<file path="src/rtl/multiciclo_hs.sv">
// multiciclo_hs: multicycle RV32I-subset core with a req/ready memory port.
// One unified instruction/data memory sits outside on the handshake port;
// any opcode, funct or alignment fault parks the core in HALT until reset.
//
// state  | meaning
// -------+-----------------------------------------------------------
// FETCH  | request word at PC, wait for mem_ready, latch Instr
// DECODE | latch A/B from the register file and the immediate, vet opcode
// EXEC   | ALU op / address calc / branch / jump / lui
// MEM    | data access at ALUOut, held until mem_ready
// WB     | write ALUOut or MDR to rd, advance PC
// HALT   | trap raised, PC/Instr frozen, no requests
module multiciclo_hs #(
  parameter int unsigned ADDR_W        = 11,
  parameter logic [31:0] RESET_PC      = 32'h0040_0000,
  parameter bit          REG_ZERO_HARD = 1'b1
) (
  input  logic              clockCPU,
  input  logic              reset_n,
  output logic              mem_req,
  output logic              mem_we,
  output logic [ADDR_W-1:0] mem_addr,
  output logic [31:0]       mem_wdata,
  input  logic [31:0]       mem_rdata,
  input  logic              mem_ready,
  input  logic [4:0]        regin,
  output logic [31:0]       regout,
  output logic [31:0]       PC,
  output logic [31:0]       Instr,
  output logic [3:0]        estado,
  output logic              trap
);

  typedef enum logic [3:0] {
    S_FETCH  = 4'd0,
    S_DECODE = 4'd1,
    S_EXEC   = 4'd2,
    S_MEM    = 4'd3,
    S_WB     = 4'd4,
    S_HALT   = 4'd15
  } state_t;

  state_t      state_q, state_d;
  logic [31:0] pc_q, pc_d;
  logic [31:0] ir_q, ir_d;
  logic [31:0] a_q, a_d;
  logic [31:0] b_q, b_d;
  logic [31:0] imm_q, imm_d;
  logic [31:0] alu_q, alu_d;
  logic [31:0] mdr_q, mdr_d;
  logic        trap_q, trap_d;

  logic [31:0] rf_q [32];
  logic        rf_we;
  logic [4:0]  rf_waddr;
  logic [31:0] rf_wdata;

  // instruction fields
  logic [6:0]  opcode, funct7;
  logic [4:0]  rd, rs1, rs2;
  logic [2:0]  funct3;

  assign opcode = ir_q[6:0];
  assign rd     = ir_q[11:7];
  assign funct3 = ir_q[14:12];
  assign rs1    = ir_q[19:15];
  assign rs2    = ir_q[24:20];
  assign funct7 = ir_q[31:25];

  logic is_r, r_legal, is_addi, is_lw, is_sw, is_br, is_jal, is_jalr, is_lui;
  logic legal;

  assign is_r    = (opcode == 7'h33);
  assign r_legal = is_r && (((funct7 == 7'h00) && ((funct3 == 3'd0) || (funct3 == 3'd2) ||
                                                   (funct3 == 3'd6) || (funct3 == 3'd7))) ||
                            ((funct7 == 7'h20) && (funct3 == 3'd0)));
  assign is_addi = (opcode == 7'h13) && (funct3 == 3'd0);
  assign is_lw   = (opcode == 7'h03) && (funct3 == 3'd2);
  assign is_sw   = (opcode == 7'h23) && (funct3 == 3'd2);
  assign is_br   = (opcode == 7'h63) && ((funct3 == 3'd0) || (funct3 == 3'd1));
  assign is_jal  = (opcode == 7'h6F);
  assign is_jalr = (opcode == 7'h67) && (funct3 == 3'd0);
  assign is_lui  = (opcode == 7'h37);
  assign legal   = r_legal | is_addi | is_lw | is_sw | is_br | is_jal | is_jalr | is_lui;

  // register file read ports; x0 forced to zero when hard-wired
  logic [31:0] rs1_val, rs2_val;
  assign rs1_val = (REG_ZERO_HARD && (rs1 == 5'd0)) ? 32'd0 : rf_q[rs1];
  assign rs2_val = (REG_ZERO_HARD && (rs2 == 5'd0)) ? 32'd0 : rf_q[rs2];
  assign regout  = (REG_ZERO_HARD && (regin == 5'd0)) ? 32'd0 : rf_q[regin];

  // immediate selection by instruction format, sign-extended
  logic [31:0] imm_sel;
  always_comb begin
    imm_sel = {{20{ir_q[31]}}, ir_q[31:20]};
    if (is_sw)
      imm_sel = {{20{ir_q[31]}}, ir_q[31:25], ir_q[11:7]};
    else if (is_br)
      imm_sel = {{19{ir_q[31]}}, ir_q[31], ir_q[7], ir_q[30:25], ir_q[11:8], 1'b0};
    else if (is_jal)
      imm_sel = {{11{ir_q[31]}}, ir_q[31], ir_q[19:12], ir_q[20], ir_q[30:21], 1'b0};
    else if (is_lui)
      imm_sel = {ir_q[31:12], 12'd0};
  end

  // R-type ALU result from the operands latched in DECODE
  logic [31:0] r_result;
  always_comb begin
    case (funct3)
      3'd0:    r_result = funct7[5] ? (a_q - b_q) : (a_q + b_q);
      3'd2:    r_result = {31'd0, ($signed(a_q) < $signed(b_q))};
      3'd6:    r_result = a_q | b_q;
      3'd7:    r_result = a_q & b_q;
      default: r_result = a_q + b_q;
    endcase
  end

  logic [31:0] a_plus_imm, pc_plus_4, pc_plus_imm;
  logic        br_taken;
  assign a_plus_imm  = a_q + imm_q;
  assign pc_plus_4   = pc_q + 32'd4;
  assign pc_plus_imm = pc_q + imm_q;
  assign br_taken    = (funct3 == 3'd0) ? (a_q == b_q) : (a_q != b_q);

  // next-state and datapath update for the multicycle sequencer
  always_comb begin
    state_d  = state_q;
    pc_d     = pc_q;
    ir_d     = ir_q;
    a_d      = a_q;
    b_d      = b_q;
    imm_d    = imm_q;
    alu_d    = alu_q;
    mdr_d    = mdr_q;
    trap_d   = trap_q;
    rf_we    = 1'b0;
    rf_waddr = rd;
    rf_wdata = 32'd0;
    case (state_q)
      S_FETCH: begin
        // a misaligned PC never reaches the memory port
        if (pc_q[1:0] != 2'b00) begin
          state_d = S_HALT;
          trap_d  = 1'b1;
        end else if (mem_ready) begin
          ir_d    = mem_rdata;
          state_d = S_DECODE;
        end
      end
      S_DECODE: begin
        a_d   = rs1_val;
        b_d   = rs2_val;
        imm_d = imm_sel;
        if (!legal) begin
          state_d = S_HALT;
          trap_d  = 1'b1;
        end else begin
          state_d = S_EXEC;
        end
      end
      S_EXEC: begin
        if (is_r) begin
          alu_d   = r_result;
          state_d = S_WB;
        end else if (is_addi) begin
          alu_d   = a_plus_imm;
          state_d = S_WB;
        end else if (is_lw || is_sw) begin
          alu_d = a_plus_imm;
          if (a_plus_imm[1:0] != 2'b00) begin
            state_d = S_HALT;
            trap_d  = 1'b1;
          end else begin
            state_d = S_MEM;
          end
        end else if (is_br) begin
          pc_d    = br_taken ? pc_plus_imm : pc_plus_4;
          state_d = S_FETCH;
        end else if (is_jal) begin
          rf_we    = 1'b1;
          rf_wdata = pc_plus_4;
          pc_d     = pc_plus_imm;
          state_d  = S_FETCH;
        end else if (is_jalr) begin
          // bit 1 of the target is left alone; FETCH traps on it
          rf_we    = 1'b1;
          rf_wdata = pc_plus_4;
          pc_d     = a_plus_imm & ~32'd1;
          state_d  = S_FETCH;
        end else if (is_lui) begin
          rf_we    = 1'b1;
          rf_wdata = imm_q;
          pc_d     = pc_plus_4;
          state_d  = S_FETCH;
        end else begin
          state_d = S_HALT;
          trap_d  = 1'b1;
        end
      end
      S_MEM: begin
        if (mem_ready) begin
          if (is_lw) begin
            mdr_d   = mem_rdata;
            state_d = S_WB;
          end else begin
            pc_d    = pc_plus_4;
            state_d = S_FETCH;
          end
        end
      end
      S_WB: begin
        rf_we    = 1'b1;
        rf_wdata = is_lw ? mdr_q : alu_q;
        pc_d     = pc_plus_4;
        state_d  = S_FETCH;
      end
      S_HALT: begin
        state_d = S_HALT;
      end
      default: begin
        state_d = S_HALT;
        trap_d  = 1'b1;
      end
    endcase
  end

  // sequencer and datapath registers
  always_ff @(posedge clockCPU or negedge reset_n) begin
    if (!reset_n) begin
      state_q <= S_FETCH;
      pc_q    <= RESET_PC;
      ir_q    <= 32'd0;
      a_q     <= 32'd0;
      b_q     <= 32'd0;
      imm_q   <= 32'd0;
      alu_q   <= 32'd0;
      mdr_q   <= 32'd0;
      trap_q  <= 1'b0;
    end else begin
      state_q <= state_d;
      pc_q    <= pc_d;
      ir_q    <= ir_d;
      a_q     <= a_d;
      b_q     <= b_d;
      imm_q   <= imm_d;
      alu_q   <= alu_d;
      mdr_q   <= mdr_d;
      trap_q  <= trap_d;
    end
  end

  // register file write port; writes to a hard-wired x0 are dropped
  always_ff @(posedge clockCPU or negedge reset_n) begin
    if (!reset_n) begin
      for (int i = 0; i < 32; i++) rf_q[i] <= 32'd0;
    end else if (rf_we && !(REG_ZERO_HARD && (rf_waddr == 5'd0))) begin
      rf_q[rf_waddr] <= rf_wdata;
    end
  end

  // Memory port decoded from registered state: address/we/wdata come from
  // PC, ALUOut, B and Instr, none of which move while a request waits.
  // Gating with reset_n drops a pending request the instant reset asserts.
  assign mem_req   = reset_n & (((state_q == S_FETCH) && (pc_q[1:0] == 2'b00)) ||
                                (state_q == S_MEM));
  assign mem_we    = (state_q == S_MEM) && is_sw;
  assign mem_addr  = (state_q == S_MEM) ? alu_q[ADDR_W+1:2] : pc_q[ADDR_W+1:2];
  assign mem_wdata = b_q;

  assign PC     = pc_q;
  assign Instr  = ir_q;
  assign estado = state_q;
  assign trap   = trap_q;

endmodule
</file>
<file path="config.mk">
export PLATFORM = asap7
export DESIGN_NAME = multiciclo_hs
export DESIGN_NICKNAME = d
export VERILOG_FILES = /design/src/rtl/multiciclo_hs.sv
export SDC_FILE = /design/constraint.sdc
export NUM_CORES = 2
export LEC_CHECK = 0
export BUFFER_PORTS_ARGS = -buffer_cell BUFx3_ASAP7_75t_R
export CAP_MARGIN = 20
export CORE_ASPECT_RATIO = 0.8
export CORE_MARGIN = 0.5
export CORE_UTILIZATION = 35
export CORNER = TC
export CTS_CLUSTER_DIAMETER = 25
export DETAILED_ROUTE_END_ITERATION = 8
export PLACE_DENSITY = 0.49
export SLEW_MARGIN = 40
export SYNTH_ARGS = -nofsm -noshare
export SYNTH_HDL_FRONTEND = slang
export SYNTH_SLANG_ARGS = --single-unit
</file>
<file path="constraint.sdc">
# times in ps, capacitances in fF
create_clock -name clockCPU -period 655 [get_ports clockCPU]
set_input_delay 65.5 -clock clockCPU [delete_from_list [all_inputs] [get_ports clockCPU]]
set_output_delay 65.5 -clock clockCPU [all_outputs]
set_load 0.5 [all_outputs]
</file>
; Word level (Yosys, flattened, before mapping)
; Cells that the tools add are included.
[op_classes]
eq_ne = 34
n_addsub = 5
n_lt_le_gt_ge = 6
reduce_logical = 39
n_mux = 79
bitwise = 16
[ops]
columns = op, n
row1 = 1024-bit bitwise mux, 1
row2 = 32-bit two-way mux, 32
row3 = 32-bit binary-select mux with 5-bit select, 3
row4 = 32-bit demux with 5-bit select, 1
row5 = 32-bit case mux with 4 select lines, 1
row6 = 31-bit two-way mux, 4
row7 = 32-bit adder, 3
row8 = 32-bit case mux with 3 select lines, 1
row9 = 32-bit case mux with 2 select lines, 1
row10 = 4-bit two-way mux, 12
row11 = "32-bit by 3-bit adder with 32-bit output, second input constant", 1
row12 = 32-bit AND, 1
row13 = 32-bit == test, 1
row14 = 32-bit < comparator, 1
row15 = 32-bit inequality test, 1
row16 = 32-bit OR, 1
row17 = 32-bit subtractor, 1
row18 = "7-bit by 6-bit == test with 1-bit output, second input constant", 4
row19 = "6-bit greater-or-equal comparator, second input constant", 4
row20 = 5-bit inverter with 6-bit output, 4
row21 = "7-bit == test, second input constant", 3
row22 = 5-bit zero test, 4
row23 = 4-bit case mux with 5 select lines, 1
row24 = 1-bit two-way mux, 18
row25 = 34 further kinds, 75
[word_totals]
inputBits = 40
out_inout_bits = 146
elab_cells = 220
reg_bits = 1253

; Depth between registers and ports, before layout
[depth]
depth_word = 16
depth_mapped = 14
ltp_nobuf = 13

; Worst setup path after synthesis
; OpenSTA, ideal clock, no wires.
[synth_path]
path_type = reg2reg
startpoint = reg pc_q[2] (netlist: PC[2])
endpoint = reg rf_q[927] (netlist name)
setup_slack_ps = 98.8
n_path_buf = 2
stages_incl_launch_ff = 13
arrival_ps = 536.7
required_ps = 635.6
setup_time_ps = 19.4
cell_sequence = DFFASRHQNx1 -> BUFx2 -> OR5x1 -> OR5x1 -> OR4x1 -> OR5x1 -> OR3x1 -> OR2x2 -> XNOR2x1 -> OAI22x1 -> AO32x2 -> BUFx6f -> OA21x2
[synth_via]
elab_chain_len = 9
[synth_rtl]
columns = item, line_no
row1 = from (decl), 44  ; logic [31:0] pc_q, pc_d;
row2 = from (signal assigned), 241  ; pc_q <= pc_d;
row3 = 32-bit by 3-bit adder with 32-bit output *, 121  ; assign pc_plus_4 = pc_q + 32'd4;
row4 = 32-bit two-way mux, 184  ; end else if (is_jalr) begin
row5 = 32-bit two-way mux *, 179  ; end else if (is_jal) begin
row6 = 32-bit two-way mux *, 176  ; end else if (is_br) begin
row7 = 32-bit two-way mux *, 168  ; end else if (is_lw || is_sw) begin
row8 = 32-bit two-way mux *, 165  ; end else if (is_addi) begin
row9 = 32-bit two-way mux *, 162  ; if (is_r) begin
row10 = 32-bit case mux with 2 select lines *, 139  ; case (state_q)
row11 = 1024-bit bitwise mux *, 257  ; rf_q[rf_waddr] <= rf_wdata;
row12 = "to (signal, indexed assignment)", 257
row13 = to (decl), 53  ; logic [31:0] rf_q [32];
; Every way passes the cells marked *; elsewhere a longest branch is shown, timed or not.
; A chain may end at the register's enable or synchronous reset.

; Worst setup path in the final report
[layout_path]
startpoint = reg pc_q[11] (netlist: PC[11])
endpoint = reg rf_q[62] (netlist name)
; Same word-level chain as after synthesis.

==> results.toml <==
[run_status]
outcome = "completed"

[worst_setup_path]
reg2reg_to = "rf_q[62]$_DFFE_PN0P_"
critical_path_buf_inv_count = 2
startpoint_type = "register"
r2r_start = "PC[11]$_DFFE_PN0P_"
worstPathArrival_ps = 729
cp-end-kind = "register"
reg2reg_depth = 11
r2r_slack_ps = 15
required_ps = 744
cp_slowest_cell = "DFFASRHQNx1"
critical_path_class = "register to register"
critical_path.cell_chain = "OR5x1 -> OR5x1 -> OR4x1 -> OR5x1 -> OR3x1 -> XNOR2x1 -> INVx1 -> AO22x1 -> AO32x1 -> BUFx3 -> OA21x2"
critical_path_depth = 11
slowest_delay_ps = 75
cp_top_family = "simple AND/OR/NAND/NOR gates"
crit_top_cell = "OR5x1"
path_max_fanout = 21

[power]
p_clk_frac = 0.552
p_int_w = 0.00282
seq_power_share = 0.310
ir_drop_mv = 2.79
p_leak_nw = 1570
switching_power_w = 0.00128
powerDensity_nw_per_um2 = 2650
combPwrFrac = 0.138
switching_share = 0.312

[sta]
post-route-min-period_ps = 640
slew_violations = 0
timing.final.crit_share = 0.978
tns_ps = 0
skew_ps = 15.6
setup_viol = 0
hold_viol = 0
rsz0062_at_grt = "no"
slew_headroom = 0.314
fmax_mhz = 1560
worst_pin_slew_ps = 220

[flow_run]
cap_violations = 0

[finish]
seqCellArea_um2 = 463
fill_cells = 19900
multiInputGateArea_um2 = 832
area_growth_pct = 9.02
drive_above_1_share = 0.357
antennaDiodeCount = 0
final_area_um2 = 1550
nets = 12500

[clocking]
cts_tree = "built"
cts_buffers = 76
cts.clk_slew.worst_paths_ps = 20
clk_path_buf_depth = 3
numClockSinks = 1221
clkLatencyLatePin_ps = 115
htreeDepth = 3
root_buffer = "BUFx16f"

[yosys]
netlist_top_cells_area = "DFFASRHQNx1 (33%), NAND2x1 (11%), OA211x2 (11%)"
ys_types = 46
netlist.area_leader.share = 0.326
synthCells = 11500
netlist_area_um2 = 1420
yosysTopAreaCell = "DFFASRHQNx1"
ys_ff_latch = 1221
ys_warn_count = 1
dominantRegCellSynth = "DFFASRHQNx1"
yosysSeqAreaShare = 0.326
avgSynthCellArea_um2 = 0.123
synthArstFlopShare = 1.00

[detailed_routing]
drc = 0
drt_iter0_drc = 3545
drtAntennaViolNets = 0
dr_total_vias = 130000
wl_m2_mm = 22.1
first_pass_iters = 6
wl_m3_mm = 27.6
wirelength_mm = 61.3
wl_per_cell_um = 4.65
viasPerCell = 9.85
route.m4.wl_mm = 9.61

[floorplanning]
die_w_um = 72.2
initial_core_util = 0.352
die_h_um = 58.0
core_area_um2 = 4040
dieArea_um2 = 4190
boundaryPins = 186
rows = 210

[place]
place_area_um2 = 1480
globalplace.congestion = 0.631
port_buffers = 185
dpl.hpwl_mm = 40.7

[global_route]
grt_pass1_vias = 103000
track_usage = 0.168
grt_max_degree = 98
grt_overflow = 0
grt_first_pass_wirelength_mm = 80.8

[min_path]
hold_class = "primary input to async pin"
metal layers:
layer | global-route usage | share of wire | vias up
M1 | - | - | 40900
M2 | 0.399 | 0.36 | 75700
M3 | 0.319 | 0.45 | 12300
M4 | 0.0744 | 0.16 | 939
M5 | 0.0312 | 0.029 | 33
M6 | 0.00350 | 0.0024 | 4
M7 | 0.000618 | 0.00051 | -
how the worst max path moves through the flow:
stage,endpoint,slack (ps),from
after floorplan,rf_q[927]$_DFFE_PN0P_,99,PC[2]$_DFFE_PN0P_
after global placement,rf_q[414]$_DFFE_PN0P_,36,PC[11]$_DFFE_PN0P_
after detailed placement,rf_q[414]$_DFFE_PN0P_,38,PC[11]$_DFFE_PN0P_
after CTS,rf_q[414]$_DFFE_PN0P_,23,PC[11]$_DFFE_PN0P_
after global routing,rf_q[62]$_DFFE_PN0P_,9,PC[11]$_DFFE_PN0P_
final,rf_q[62]$_DFFE_PN0P_,15,PC[11]$_DFFE_PN0P_
Yosys cell counts, types with 7 or more instances:
library cell	count
NAND2x1	1773
AO21x1	1355
OA211x2	1308
OA21x2	1291
DFFASRHQNx1	1221
BUFx2	1186
INVx1	864
OR3x1	590
AND2x2	360
NOR2x1	235
OR2x2	129
AO32x1	119
MAJx2	118
AND3x1	116
OAI21x1	112
OAI22x1	111
AOI21x1	101
XOR2x2	100
XNOR2x2	96
AO221x1	81
AND4x1	41
AO22x1	32
AOI211x1	32
OR4x1	21
AOI22x1	19
OA22x2	19
OR5x1	11
OA31x2	10
AND5x1	7
NAND3x1	7
state kept, by name (all words and copies together), names as in the netlist:
register / flops
PC: 32
trap: 1
estado: 4
alu_q: 32
a_q: 32
rf_q: 992
mem_wdata: 32
Instr: 32
mdr_q: 32
imm_q: 32
cell families after synthesis:
logic type                 after synthesis  synth area share
DFF                                   1221             0.326
buffers and inverters                 2060            0.0883
adders and majority gates              123            0.0116
other                                    1         0.0000308
xor gates and xnor gates               198            0.0224
AOI/OAI and AO/OA                     4625             0.348
and+or+nand+nor                       3292             0.204
metrics by stage:
step | utilization | total power, W | setup WS [ps] | hold slack [ps] | cells
2_1_floorplan | - | 0.00167 | 98.8 | 38.8 | 12700
3_3_place_gp | 0.365 | 0.00184 | 36.4 | 55.8 | 12800
3_5_place_dp | 0.367 | 0.00184 | 37.9 | 56.3 | 12900
4_1_cts | 0.380 | 0.00408 | 22.6 | 0.293 | 13200
5_1_grt | 0.384 | 0.00419 | 8.84 | 13.1 | 13200
6_report | 0.384 | 0.00410 | 14.5 | 19.3 | 13200
power groups by stage:
| stage | logic (W) | registers, W | clock network [W] |
|---|---|---|---|
| 2_1_floorplan | 0.000378 | 0.00129 | 0 |
| 3_3_place_gp | 0.000533 | 0.00130 | 0 |
| 3_5_place_dp | 0.000539 | 0.00130 | 0 |
| 4_1_cts | 0.000550 | 0.00127 | 0.00226 |
| 5_1_grt | 0.000589 | 0.00127 | 0.00233 |
| 6_report | 0.000568 | 0.00127 | 0.00226 |
layout make-up:
type | count | share of cell area
Inverter | 864 | 0.0247
Tap cell | 632 | 0.0119
Sequential cell | 1221 | 0.299
Timing Repair Buffer | 877 | 0.0653
Clock inverter | 29 | 0.00255
Multi-Input combinational cell | 8238 | 0.537
Tie cell | 1221 | 0.0345
Clock buffer | 107 | 0.0248
timing repair:
item,4_1_cts,5_1_grt
hold buffers,135,0
endpoints found under the hold margin,79,0
resized for setup,0,0
setup buffers,0,0
placed cells by master, fill, tap and decap left out, drive strengths merged, types with 6 or more instances in the layout:
| cell | synthesis | layout |
|---|---|---|
| MAJ | 118 | 118 |
| DFFASRHQN | 1221 | 1221 |
| OR3 | 590 | 590 |
| INV | 864 | 888 |
| NAND2 | 1773 | 1773 |
| NOR2 | 235 | 235 |
| AO221 | 81 | 81 |
| AOI211 | 32 | 32 |
| OA211 | 1308 | 1308 |
| OA222 | 6 | 6 |
| BUF | 1196 | 984 |
| AOI22 | 19 | 19 |
| AND5 | 7 | 7 |
| OR5 | 11 | 11 |
| OA22 | 19 | 19 |
| XNOR2 | 98 | 98 |
| OA31 | 10 | 10 |
| AOI21 | 101 | 101 |
| TIEHI | 1 | 1221 |
| AO22 | 32 | 32 |
| OR2 | 129 | 129 |
| AO31 | 6 | 6 |
| AND3 | 116 | 116 |
| AND4 | 41 | 41 |
| AND2 | 360 | 360 |
| OAI21 | 112 | 112 |
| OAI22 | 111 | 111 |
| OR4 | 21 | 21 |
| AO32 | 120 | 120 |
| OA21 | 1291 | 1291 |
| XOR2 | 100 | 100 |
| AO21 | 1355 | 1355 |
| NAND3 | 7 | 7 |
worst register-to-register path: cells and delay by family (launching register included):
kind	cells	stage delay, ps
AOI/OAI and AO/OA	3	151
and+or+nand+nor	5	291
buffers and inverters	2	74
DFF	1	75
xor gates and xnor gates	1	28
Power figures use the tool's default switching activity.
